--- src/rtl/mmio_bridge.sv ---
// rtl/mmio_bridge.sv - single-master CPU to MMIO-page bridge with claim/done handshake
// Optional access timeout enabled by defining MMIO_BRIDGE_TIMEOUT_EN.
module mmio_bridge #(
    parameter int N_SLAVES       = 4,
    parameter int TIMEOUT_CYCLES = 16
) (
    input  logic                  sys_clk,
    input  logic                  rst_n,
    input  logic                  cpu_req_valid,
    output logic                  cpu_req_ready,
    input  logic                  cpu_req_write,
    input  logic [31:0]           cpu_addr,
    input  logic [31:0]           cpu_wdata,
    output logic                  cpu_resp_valid,
    output logic                  cpu_resp_err,
    output logic [31:0]           cpu_rdata,
    output logic                  mmio_read,
    output logic                  mmio_write,
    output logic [31:0]           mmio_addr,
    output logic [31:0]           mmio_write_data,
    input  logic [N_SLAVES-1:0]   slave_work,
    input  logic [N_SLAVES-1:0]   slave_done,
    input  logic [32*N_SLAVES-1:0] slave_rdata
);

    typedef enum logic [1:0] {IDLE, ACCESS, RESP} state_t;

    localparam logic [N_SLAVES-1:0] ONE = 1;

    state_t      state_q, state_d;
    logic        wr_q, wr_d;
    logic        err_q, err_d;
    logic [31:0] addr_q, addr_d;
    logic [31:0] wdata_q, wdata_d;
    logic [31:0] rdata_q, rdata_d;
    logic        one_hot;
    logic        claim_done;
    logic        timed_out;
    logic [31:0] sel_rdata;

    // Exactly one claimant; done from anyone else is masked off by the claim vector.
    assign one_hot    = (slave_work != '0) && ((slave_work & (slave_work - ONE)) == '0);
    assign claim_done = |(slave_work & slave_done);

    always_comb begin
        sel_rdata = '0;
        for (int i = 0; i < N_SLAVES; i++) begin
            if (slave_work[i]) begin
                sel_rdata = sel_rdata | slave_rdata[32*i +: 32];
            end
        end
    end

`ifdef MMIO_BRIDGE_TIMEOUT_EN
    logic [31:0] to_cnt_q;

    always_ff @(posedge sys_clk) begin
        if (!rst_n || state_q != ACCESS) begin
            to_cnt_q <= '0;
        end else begin
            to_cnt_q <= to_cnt_q + 32'd1;
        end
    end

    assign timed_out = (to_cnt_q == 32'(TIMEOUT_CYCLES - 1));
`else
    logic unused_timeout;
    assign unused_timeout = ^TIMEOUT_CYCLES;
    assign timed_out      = 1'b0;
`endif

    always_ff @(posedge sys_clk) begin
        if (!rst_n) begin
            state_q <= IDLE;
            wr_q    <= 1'b0;
            err_q   <= 1'b0;
            addr_q  <= '0;
            wdata_q <= '0;
            rdata_q <= '0;
        end else begin
            state_q <= state_d;
            wr_q    <= wr_d;
            err_q   <= err_d;
            addr_q  <= addr_d;
            wdata_q <= wdata_d;
            rdata_q <= rdata_d;
        end
    end

    always_comb begin
        state_d = state_q;
        wr_d    = wr_q;
        err_d   = err_q;
        addr_d  = addr_q;
        wdata_d = wdata_q;
        rdata_d = rdata_q;
        case (state_q)
            IDLE: begin
                if (cpu_req_valid) begin
                    if (cpu_addr[31:16] == 16'hFFFF) begin
                        wr_d    = cpu_req_write;
                        addr_d  = cpu_addr;
                        wdata_d = cpu_wdata;
                        state_d = ACCESS;
                    end else begin
                        err_d   = 1'b1;
                        rdata_d = '0;
                        state_d = RESP;
                    end
                end
            end
            ACCESS: begin
                if (!one_hot) begin
                    err_d   = 1'b1;
                    rdata_d = '0;
                    state_d = RESP;
                end else if (claim_done) begin
                    err_d   = 1'b0;
                    rdata_d = wr_q ? 32'd0 : sel_rdata;
                    state_d = RESP;
                end else if (timed_out) begin
                    err_d   = 1'b1;
                    rdata_d = '0;
                    state_d = RESP;
                end
            end
            RESP: begin
                state_d = IDLE;
            end
            default: begin
                state_d = IDLE;
            end
        endcase
    end

    // Strobes exist only in ACCESS so a slave sees them fall in RESP and can re-arm.
    assign cpu_req_ready   = (state_q == IDLE);
    assign cpu_resp_valid  = (state_q == RESP);
    assign cpu_resp_err    = (state_q == RESP) && err_q;
    assign cpu_rdata       = rdata_q;
    assign mmio_read       = (state_q == ACCESS) && !wr_q;
    assign mmio_write      = (state_q == ACCESS) && wr_q;
    assign mmio_addr       = addr_q;
    assign mmio_write_data = wdata_q;

endmodule

--- config.mk ---
export PLATFORM = asap7
export DESIGN_NAME = mmio_bridge
export DESIGN_NICKNAME = d
export VERILOG_FILES = /design/src/rtl/mmio_bridge.sv
export SDC_FILE = /design/constraint.sdc
export NUM_CORES = 1
export LEC_CHECK = 0
export BUFFER_PORTS_ARGS = -buffer_cell BUFx2_ASAP7_75t_R
export CAP_MARGIN = 25
export CORE_MARGIN = 2
export CORE_UTILIZATION = 46
export CORNER = TC
export DETAILED_ROUTE_END_ITERATION = 10
export PLACE_DENSITY = 0.83
export SYNTH_ARGS = -nofsm -noshare
export SYNTH_HDL_FRONTEND = slang
export SYNTH_SLANG_ARGS = --single-unit
--- constraint.sdc ---
# times in ps, capacitances in fF
create_clock -name sys_clk -period 380 [get_ports sys_clk]
set_clock_uncertainty 15 [all_clocks]
set_input_delay 19 -clock sys_clk [delete_from_list [all_inputs] [get_ports sys_clk]]
set_output_delay 19 -clock sys_clk [all_outputs]
set_load 0.5 [all_outputs]
======== Word level (Yosys, flattened, before mapping) ========
Index checks and enable logic that the tools add are counted.
storage, ports and cells
  input bits .............................. 204
  output and inout port bits .............. 101
  register bits ........................... 100
  word-level logic and storage cells ...... 51
operators by class
  bitwise operators ....................... 5
  add/sub/neg operators ................... 1
  mux-type cells .......................... 20
  equality and inequality tests ........... 6
  reduce and logical (&&, ||, !) cells .... 13
operators with widths
  operator                                                               number
  32-bit two-way mux                                                     9
  32-bit OR                                                              3
  32-bit one-hot mux with 2 select lines                                 1
  16-bit equality test, second input constant                            1
  4-bit AND                                                              2
  2-bit two-way mux                                                      4
  1-bit logical AND                                                      4
  4-bit logical NOT                                                      1
  1-bit two-way mux                                                      4
  2-bit inequality test, second input constant                           2
  2-bit one-hot mux with 2 select lines                                  1
  4-bit AND reduction                                                    1
  4-bit nonzero test                                                     1
  4-bit OR reduction                                                     1
  4-bit by 1-bit subtractor with 4-bit output, second input constant     1
  3-bit inequality test, second input constant                           1
  3-bit AND reduction                                                    1
  2-bit by 1-bit equality test with 1-bit output, second input constant  1
  2-bit equality test, second input constant                             1
  2-bit logical NOT                                                      1
  1-bit one-hot mux with 2 select lines                                  1
  2-bit AND reduction                                                    1
  2-bit nonzero test                                                     1
  1-bit logical NOT                                                      1

======== Depth between registers and ports, before layout ========
Gate-level depths: netlist of the first run.
  word-level depth ........................ 11
  mapped depth ............................ 7
  gate-level depth less buffers ........... 6

======== Least setup slack after synthesis of the first run ========
OpenSTA, ideal clock, no wires.
  kind .................................... flip-flop to flip-flop
  start point ............................. reg state_q[0]
  end point ............................... reg addr_q[21] (netlist: mmio_addr[21])
  stages on the path, launching flop included .. 7
  setup slack ............................. 97.9 ps
  required time ........................... 347.0 ps
  clock period less this slack ............ 282.1 ps
  data arrival time ....................... 249.1 ps
  path buffers ............................ 3
  cell sequence ........................... DFFHQNx1 AND4x1 AND5x1 BUFx3 BUFx3 BUFx3 OA21x2
on the way
  word-level cells in the longest chain between the ends .. 2
ends and longest elaborated chain
  what                           RTL line  source
  start, declared                30        state_t state_q, state_d;
  start signal, assigned         81        state_q <= state_d;
  2-bit logical NOT              97        case (state_q)
  3-bit AND reduction (no line)  n/a
  end signal, assigned           84        addr_q <= addr_d;
  end, declared                  33        logic [31:0] addr_q, addr_d;
Every way passes these cells.
A chain may end at the register's enable or synchronous reset.

======== Worst setup path in the final report of the first run ========
  start point ............................. reg state_q[0]
  end point ............................... reg wdata_q[6] (netlist: mmio_write_data[6])
on the way
  word-level cells in the longest chain between the ends .. 2
ends and longest elaborated chain
  what                           RTL line  source
  2-bit logical NOT              97
  3-bit AND reduction (no line)  n/a
  end signal, assigned           85        wdata_q <= wdata_d;
  end, declared                  34        logic [31:0] wdata_q, wdata_d;
Every way passes these cells.

==> run metrics, run 1 <==
status finished clean; Residual DRC 0; Placed Instances around 910; FILL cells approximately 570; Max-Cap Viols 0; Async SR Flop Fraction 0%; Post-Syn Nets between 700 and 800; Nets 1276; crit path DAT 382 ps; cells after synthesis 554; Die Span Y 16.3 um; post-route ant nets 0; count of final setup violators 0; remaining global-route overflow 0; fin util roughly 77%; largest net degree at the start of global routing 66; #FFs+latches synth 100; Yosys cell types 22; die area approximately 270 um2; CP Max Fanout 33; CTS tree built; Startpoint Class register; most frequent cell after synthesis INVx1; CTS H-tree depth 3; simple-gate area share of the yosys netlist 13.5%; share of cells above drive strength 1 67.3%; adder-cell share of the synthesized area 0%; register area 29.2 um2; Starting Density 48.0%; # diodes 0; RSZ-0062 raised after global routing no; Fin. Hold Viols 0; main flop type after synthesis DFFHQNx1; setup_tns 0 ps; first-pass GRT wire length 3850 um; Area growth syn-to-layout 59.7%; clock buffer depth 2; Setup CP Type register to register; Max VDD drop 2490 uV; Slew Viols, Final 0; Wirelength per Cell 2.36 um; warnings from Yosys 1; CTS resizes 0; FP Rows 44; vias per cell 6.63; core area 145 um2; WHS 2.98 ps; Mean Syn Cell Area 0.126 um2; CTS clk-pin slew, worst paths 28 ps; Synth area leader DFFHQNx1; cell leakage power roughly 0.12 uW; post-synthesis compound-gate area fraction 33.1%; leading post-synthesis cells by cell area DFFHQNx1 42%, AO22x1 12%, OA211x2 8.4%, OA21x2 7.0%, INVx1 6.5%; non-filler cells in the finished layout 1164; number of global-route vias before repair 7084; IO Count 305; gr usage total 11.4%; global placement routability congestion about 0.6; # port buffers 304; worst rel slew slack 52.1%; die outline width 16.3 um; total CTS buffers 9; clock root buffer BUFx4; Mapped Area 69.7 um2; Hold Path Class primary input to register; worst skew pair latency 65 ps; Seq/Total Area, Yosys 41.9%; total power 609 uW; main combinational cell family by area after synthesis compound AO/OA/AOI/OAI gates; Worst Tran Pin Value 153 ps; hpwl dp 1880 um; crit path time final 334 ps; leading cell types by count after synthesis 103 x INVx1, 100 x DFFHQNx1, 66 x AO22x1; XOR/XNOR Fraction of Synth Area less than 1%; TritonRoute pass-1 iters 6; via count 7723; area share of the largest cell type after synthesis 41.9%; fmax 2990 MHz; CP endpoint kind register; fin crit share 88.0%; PD cells roughly 5500 nW/um2; DRT Wirelength 2750 um; DR iter-0 viols 222; clock sink count 100; required time worst endpoint approximately 430 ps; Multi-input gate area approximately 33 um2
cell type report:
type / instances / share of cell area (%)
Clock buffer: 12 / 1.51
Clock inverter: 3 / 0.275
Inverter: 103 / 4.05
Multi-Input combinational cell: 307 / 29.3
Sequential cell: 100 / 26.2
Tap cell: 88 / 2.31
Timing Repair Buffer: 551 / 36.3
cell families (layout without fill, tap and decap cells):
family | Yosys count | in the layout
AOI/OAI and AO/OA | 201 | 201
xor gates and xnor gates | 1 | 1
buffers and inverters | 147 | 669
and+or+nand+nor | 105 | 105
DFF | 100 | 100
sequential cells by signal, summed over array words and instances, names as in the netlist:
| name | flops |
|---|---|
| cpu_rdata | 32 |
| state_q | 2 |
| err_q | 1 |
| mmio_addr | 32 |
| mmio_write_data | 32 |
| wr_q | 1 |
routing by layer:
layer	wire, um	global-route usage [%]
M7	0	0
M6	2	0
M5	140	3.81
M4	601	10.5
M3	1190	21.1
M2	815	21.0
power breakdown:
part / internal [uW] / leakage [uW] / switching (uW)
combinational: 64.4 / 0.0920 / 39.6
sequential: 309 / 0.0219 / 0.406
clock: 89.7 / 0.00262 / 105
total: 463 / 0.116 / 145
critical path: stages (launching register included):
cell and delay, ps:
DFFHQNx1 68, AND4x1 38, AND4x1 45, NAND2x1 48, BUFx6f 48, OA211x2 42
BUFx2 21
cell usage in the layout, fill, tap and decap left out:
master | netlist | routed
BUFx2 | 33 | 542
INVx1 | 103 | 103
DFFHQNx1 | 100 | 100
AO22x1 | 66 | 66
OA211x2 | 50 | 50
OR2x2 | 48 | 48
OA21x2 | 48 | 48
AND3x1 | 40 | 40
AO21x1 | 30 | 30
BUFx4 | 0 | 9
BUFx3 | 11 | 7
AND2x2 | 6 | 6
AND4x1 | 4 | 4
NAND2x1 | 3 | 3
AO21x2 | 3 | 3
NOR2x1 | 2 | 2
INVx6 | 0 | 2
BUFx6f | 0 | 2
AND5x1 | 1 | 1
XOR2x1 | 1 | 1
OA31x2 | 1 | 1
OAI21x1 | 1 | 1
AOI211x1 | 1 | 1
AND3x4 | 1 | 1
AO211x2 | 1 | 1
BUFx4f | 0 | 1
BUFx24 | 0 | 1
BUFx10 | 0 | 1
INVx3 | 0 | 1
stage by stage:
stage	cell area [um2]	worst slack, ps
floorplan	69.7	97.9
global placement	91.9	65.3
detailed placement	91.9	59.5
CTS	108	57.1
global route	111	37.2
finish	111	45.7
worst paths after layout:
check | start | to | slack (ps) | depth (start not counted)
max | state_q[0]$_SDFFE_PN0P_ | mmio_write_data[6]$_SDFFE_PN0P_ | 46 | 6
max reg2reg | state_q[0]$_SDFFE_PN0P_ | mmio_write_data[6]$_SDFFE_PN0P_ | 46 | 6
min | cpu_wdata[7] | mmio_write_data[7]$_SDFFE_PN0P_ | 3 | 4
min reg2reg | mmio_addr[26]$_SDFFE_PN0P_ | mmio_addr[26]$_SDFFE_PN0P_ | 53 | 2
timing repair:
| item | in CTS | in global routing |
|---|---|---|
| endpoints found under the hold margin | 81 | 20 |
| setup buffers | 0 | 0 |
| hold buffers | 188 | 50 |
(Power assumes the default switching activity.)
==> run 2, diff against run 1 <==
PLACE_DENSITY = 0.81   (was 0.83)
==> run 2 against run 1 <==
Effect of this change:
- combinational power about the same
- die area unchanged
- core utilization increased by 0.44 points
- worst setup slack improved by 8.2 ps
- final cell count increased by 0.43%
- cell area increased by 0.58%
- global-route usage increased by 0.23 points
- via count about the same
- critical endpoint is now cpu_rdata[18]$_SDFFE_PN0P_
- largest cell class unchanged
- highest routed layer unchanged
==> run metrics, run 2 (synthesized netlist as in run 1, its figures left out) <==
TritonRoute pass-1 iters 4 (-2); hold endpoint wr_q$_SDFFE_PN0P_; largest net degree at the start of global routing 68 (+3.0%); total power 633 uW (+4.0%); Startpoint Class register; most frequent cells in the layout 546 x BUFx2, 103 x INVx1, 100 x DFFHQNx1; reg2reg setup slack 54 ps (+8 ps); remaining global-route overflow 0 (unchanged); FP Rows 44 (unchanged); vias per cell 6.60 (-0.45%); Max-Cap Viols 0 (unchanged); worst skew pair latency 65 ps (about the same); RSZ-0062 raised after global routing no; worst rel slew slack 61.9% (+9.7 points); core area 145 um2 (unchanged); CTS clk-pin slew, worst paths 29 ps (about the same); Nets 1280 (+0.31%); fin crit share 85.8% (-2.2 points); setup_tns 0 ps (unchanged); Wirelength per Cell 2.37 um (+0.66%); clock buffer depth 2 (unchanged); status finished clean; crit-path cells INVx1 -> AND2x2 -> OA31x2 -> AO211x2 -> AND3x1 -> AO21x1; CP endpoint kind register; Area growth syn-to-layout 60.6%; DR iter-0 viols 193 (-13%); total CTS buffers 9 (unchanged); Residual DRC 0 (unchanged); CTS tree built; IO Count 305 (unchanged); # port buffers 304 (unchanged); Slew Viols, Final 0 (unchanged); die outline width 16.3 um (unchanged); Post-CTS Setup Bufs 0 (unchanged); CTS H-tree depth 3 (unchanged); Fin. Hold Viols 0 (unchanged); number of global-route vias before repair 7160 (+1.1%); Reg2Reg Depth 6 (unchanged); min-delay src cpu_req_write; worst r2r dst cpu_rdata[18]$_SDFFE_PN0P_; cell leakage power 0.118 uW (+0.93%); commonest non-fill, non-tap cell in the layout BUFx2; Worst Tran Pin Value 122 ps (-31.1 ps); clock sink count 100 (unchanged); post-route ant nets 0 (unchanged); critical path's largest stage delay 72 ps (+4 ps); Hold Path Class primary input to register; gr usage total 11.6% (+0.23 points); DRT Wirelength 2780 um (+1.1%); crit path DAT 365 ps (-17 ps); PD cells 5660 nW/um2 (+3.4%); Die Span Y 16.3 um (unchanged); Setup CP Type register to register; via count 7721 (-0.026%); CP Max Fanout 32 (-3.0%); clock root buffer BUFx4; required time worst endpoint 419 ps (-9 ps); global placement routability congestion 0.589 (-4.1%); first-pass GRT wire length 3910 um (+1.4%); fmax 3070 MHz (+2.5%); cell type of the slowest stage on the worst timing path AO211x2; crit path time final 326 ps (-8.18 ps); r2r startpoint state_q[0]$_SDFFE_PN0P_; share of cells above drive strength 1 67.4% (+0.15 points); Starting Density 48.0% (unchanged); Max VDD drop 2380 uV (-4.4%); die area 266 um2 (unchanged); # diodes 0 (unchanged); count of final setup violators 0 (unchanged); hold path depth 4 (unchanged); hpwl dp 1840 um (-2.0%)
run 2: final cells by class:
class | instances | area (um2)
Clock buffer | 13 | 2.07
Clock inverter | 3 | 0.248
Fill cell | 590 | 33.1
Inverter | 103 | 4.51
Multi-Input combinational cell | 307 | 32.6
Sequential cell | 100 | 29.2
Tap cell | 88 | 2.57
Timing Repair Buffer | 555 | 40.7
run 2: metal layers:
| layer | GRT usage [%] | wire length [um] | share of wire, % | vias to the layer above |
|---|---|---|---|---|
| M1 | - | - | - | 2933 |
| M2 | 21.8 | 851 | 31 | 3877 |
| M4 | 8.98 | 546 | 20 | 142 |
| M7 | 0 | 0 | 0 | - |
| M3 | 22.6 | 1230 | 44 | 765 |
| M5 | 3.80 | 144 | 5.2 | 4 |
| M6 | 0 | 2 | 0.072 | 0 |
run 2: per-stage QoR:
step	instances	cell area (um2)	setup WS (ps)	hold slack (ps)	utilization, %
floorplan	554	69.7	97.9	23.4	-
global placement	912	92.0	67.3	39.8	63.5
detailed placement	912	92.0	59.4	39.9	63.5
CTS	1115	108	58.7	-6.28	74.5
global route	1169	112	43.9	0.564	77.2
finish	1169	112	53.9	3.45	77.2
run 2: how the worst max path moves through the flow:
stage                                       start                         end  slack (ps)
after detailed placement  state_q[0]$_SDFFE_PN0P_   cpu_rdata[6]$_SDFFE_PN0P_          59
after global placement    state_q[0]$_SDFFE_PN0P_  cpu_rdata[14]$_SDFFE_PN0P_          67
after floorplan           state_q[0]$_SDFFE_PN0P_  mmio_addr[21]$_SDFFE_PN0P_          98
after CTS                 state_q[0]$_SDFFE_PN0P_   cpu_rdata[6]$_SDFFE_PN0P_          59
after global routing      state_q[0]$_SDFFE_PN0P_  cpu_rdata[24]$_SDFFE_PN0P_          44
final                     state_q[0]$_SDFFE_PN0P_  cpu_rdata[18]$_SDFFE_PN0P_          54
run 2: critical path, delay by kind of cell (launching register included):
| family | cells | cell delay [ps] |
|---|---|---|
| and+or+nand+nor | 2 | 65 |
| DFF | 1 | 68 |
| buffers and inverters | 1 | 28 |
| AOI/OAI and AO/OA | 3 | 126 |
run 2: timing repair:
item,CTS,global route
gates resized for setup,0,0
endpoints found under the hold margin,81,22
hold buffers,187,54
run 2: power by group:
group | leakage [uW] | internal, uW | switching, uW
Sequential | 0.0219 | 309 | 0.407
Combinational | 0.0925 | 64.5 | 39.0
Clock | 0.00316 | 112 | 107
Total | 0.118 | 486 | 147
==> run 3, diff against run 2 <==
BUFFER_PORTS_ARGS = not set   (was -buffer_cell BUFx2_ASAP7_75t_R)
CORE_UTILIZATION = 55   (was 46)
DONT_BUFFER_PORTS = 1   (was not set)
PLACE_DENSITY = 0.72   (was 0.81)
==> run 3 against run 2 <==
Effect of this change:
- the run now ends with negative hold slack unresolved
- via count fell by 18%
- worst setup slack got worse by 14 ps
- sequential cell count unchanged
- die area shrank 12%
- first-iteration DRC count down 13%
- final cell count down 24%
- core utilization shrank 2.9 points
- global-route usage decreased by 1.3 points
- hold slack got worse by 21 ps
- critical endpoint is now cpu_rdata[24]$_SDFFE_PN0P_
- highest routed layer is now M5
==> run metrics, run 3 (synthesized netlist as in run 1, its figures left out) <==
critical path's largest stage delay 75 ps (+3 ps); Setup CP Type register to register; Starting Density 56.3% (+8.2 points); required time worst endpoint 419 ps (about the same); total CTS buffers 9 (unchanged); Startpoint Class register; # port buffers 0 (-100%); setup_tns 0 ps (unchanged); DRT Wirelength 2320 um (-16%); CTS H-tree depth 3 (unchanged); core area 124 um2 (-15%); Max VDD drop 6140 uV (+160%); crit-path cells INVx1 -> AND2x2 -> OA31x2 -> AO211x2 -> AND3x1 -> AO21x1 -> BUFx2; CP endpoint kind register; Residual DRC 0 (unchanged); die area 233 um2 (-12%); WHS -17.1 ps (-20.6 ps); TritonRoute pass-1 iters 4 (unchanged); fin crit share 89.6% (+3.8 points); Wirelength per Cell 2.61 um (+9.8%); largest net degree at the start of global routing 101 (+49%); Max-Cap Viols 0 (unchanged); fin util 74.3% (-2.9 points); Nets 1006 (-21%); post-route ant nets 0 (unchanged); via count 6350 (-18%); cell leakage power 0.0952 uW (-19%); Area growth syn-to-layout 32.0%; worst rel slew slack 52.3% (-9.6 points); CP delay by family, top compound AO/OA/AOI/OAI gates; M4 wire length 497 um (-9.0%); RSZ-0062 raised after global routing no; count of final setup violators 0 (unchanged); most frequent cells in the layout 275 x BUFx2, 103 x INVx1, 100 x DFFHQNx1; vias per cell 7.14 (+8.1%); IO Count 305 (unchanged); clock buffer depth 2 (unchanged); hpwl dp 1560 um (-15%); share of cells above drive strength 1 56.4% (-11 points); Fin. Hold Viols 26 (+26); number of global-route vias before repair 5207 (-27%); # diodes 0 (unchanged); CTS tree built; FILL cells 550 (-6.8%); commonest non-fill, non-tap cell in the layout BUFx2; Worst Tran Pin Value 153 ps (+30.6 ps); Slew Viols, Final 0 (unchanged); gr usage total 10.3% (-1.3 points); PD cells 6550 nW/um2 (+16%); global placement routability congestion 0.551 (-6.5%); Hold Path Class primary input to register; Post-CTS Setup Bufs 0 (unchanged); CTS clk-pin slew, worst paths 30 ps (+2 ps); clock root buffer BUFx4; failing checks negative hold slack; fmax 2940 MHz (-4.2%); status finished with violations; worst skew pair latency 65 ps (about the same); first-pass GRT wire length 3000 um (-23%); Die Span Y 15.3 um (-6.5%); FP Rows 41 (-6.8%); CP Max Fanout 32 (unchanged); DR iter-0 viols 167 (-13%); crit path DAT 380 ps (+15 ps); buffers plus inverters on the worst setup path 2 (+1); clock sink count 100 (unchanged); WL M3 942 um (-23%); cell type of the slowest stage on the worst timing path AO211x2; die outline width 15.3 um (-6.5%); remaining global-route overflow 0 (unchanged); wl on M2 682 um (-20%); crit path time final 340 ps (+14.4 ps)
run 3: changes by cell type in the layout (fill, tap and decap cells not counted):
cell / delta
BUFx2: -271
BUFx3: -4
INVx3: -2
INVx6: +2
BUFx10: +1
BUFx6f: -1
BUFx8: +1
run 3: layout make-up:
type	count	area (um2)	share of cell area (%)
clock buffer	13	2.20	2.39
clock inverter	3	0.335	0.365
inverter	103	4.51	4.90
multi-input combinational	307	32.6	35.5
sequential	100	29.2	31.7
tap	82	2.39	2.60
timing repair buffer	281	20.7	22.5
run 3: worst paths after layout:
check	start	endpoint	slack, ps	depth (start not counted)
worst max register to register	state_q[0]$_SDFFE_PN0P_	cpu_rdata[24]$_SDFFE_PN0P_	40	7
worst min register to register	mmio_addr[23]$_SDFFE_PN0P_	mmio_addr[23]$_SDFFE_PN0P_	54	2
worst min-delay path	cpu_addr[14]	mmio_addr[14]$_SDFFE_PN0P_	-17	3
worst max-delay path	state_q[0]$_SDFFE_PN0P_	cpu_rdata[24]$_SDFFE_PN0P_	40	7
run 3: repair_timing:
item	in CTS	in global routing
hold buffers	126	150
endpoints found under the hold margin	100	75
setup endpoints to repair	0	0
run 3: power by group:
part / switching (uW) / leakage, uW / total [uW] / internal, uW
sequential: 0.422 / 0.0219 / 310 / 309
combinational: 23.1 / 0.0698 / 59.3 / 36.2
clock: 111 / 0.00356 / 233 / 123
run 3: metal layers:
metal  vias up  GRT usage, %  part of all wire, %
M1        2385             -                    -
M2        3151          19.5                   29
M3         660          17.3                   41
M4         154          9.17                   21
M5           0          5.69                  8.5
M6           0             0                    0
M7           -             0                    0
run 3: per-stage QoR:
| step | hold slack [ps] | total power [uW] | worst slack (ps) | cell area (um2) | cells |
|---|---|---|---|---|---|
| after detailed placement | 14.8 | 347 | 59.9 | 69.2 | 597 |
| after global routing | -20.0 | 615 | 27.3 | 91.9 | 889 |
| after global placement | 15.1 | 347 | 68.4 | 69.2 | 597 |
| final | -17.1 | 602 | 39.5 | 91.9 | 889 |
| after CTS | -36.6 | 583 | 43.8 | 81.0 | 739 |
| after floorplan | 23.4 | 355 | 97.9 | 69.7 | 554 |
run 3: worst min-delay path: stages:
cell	delay (ps)
BUFx2	15
OA211x2	29
BUFx2	18
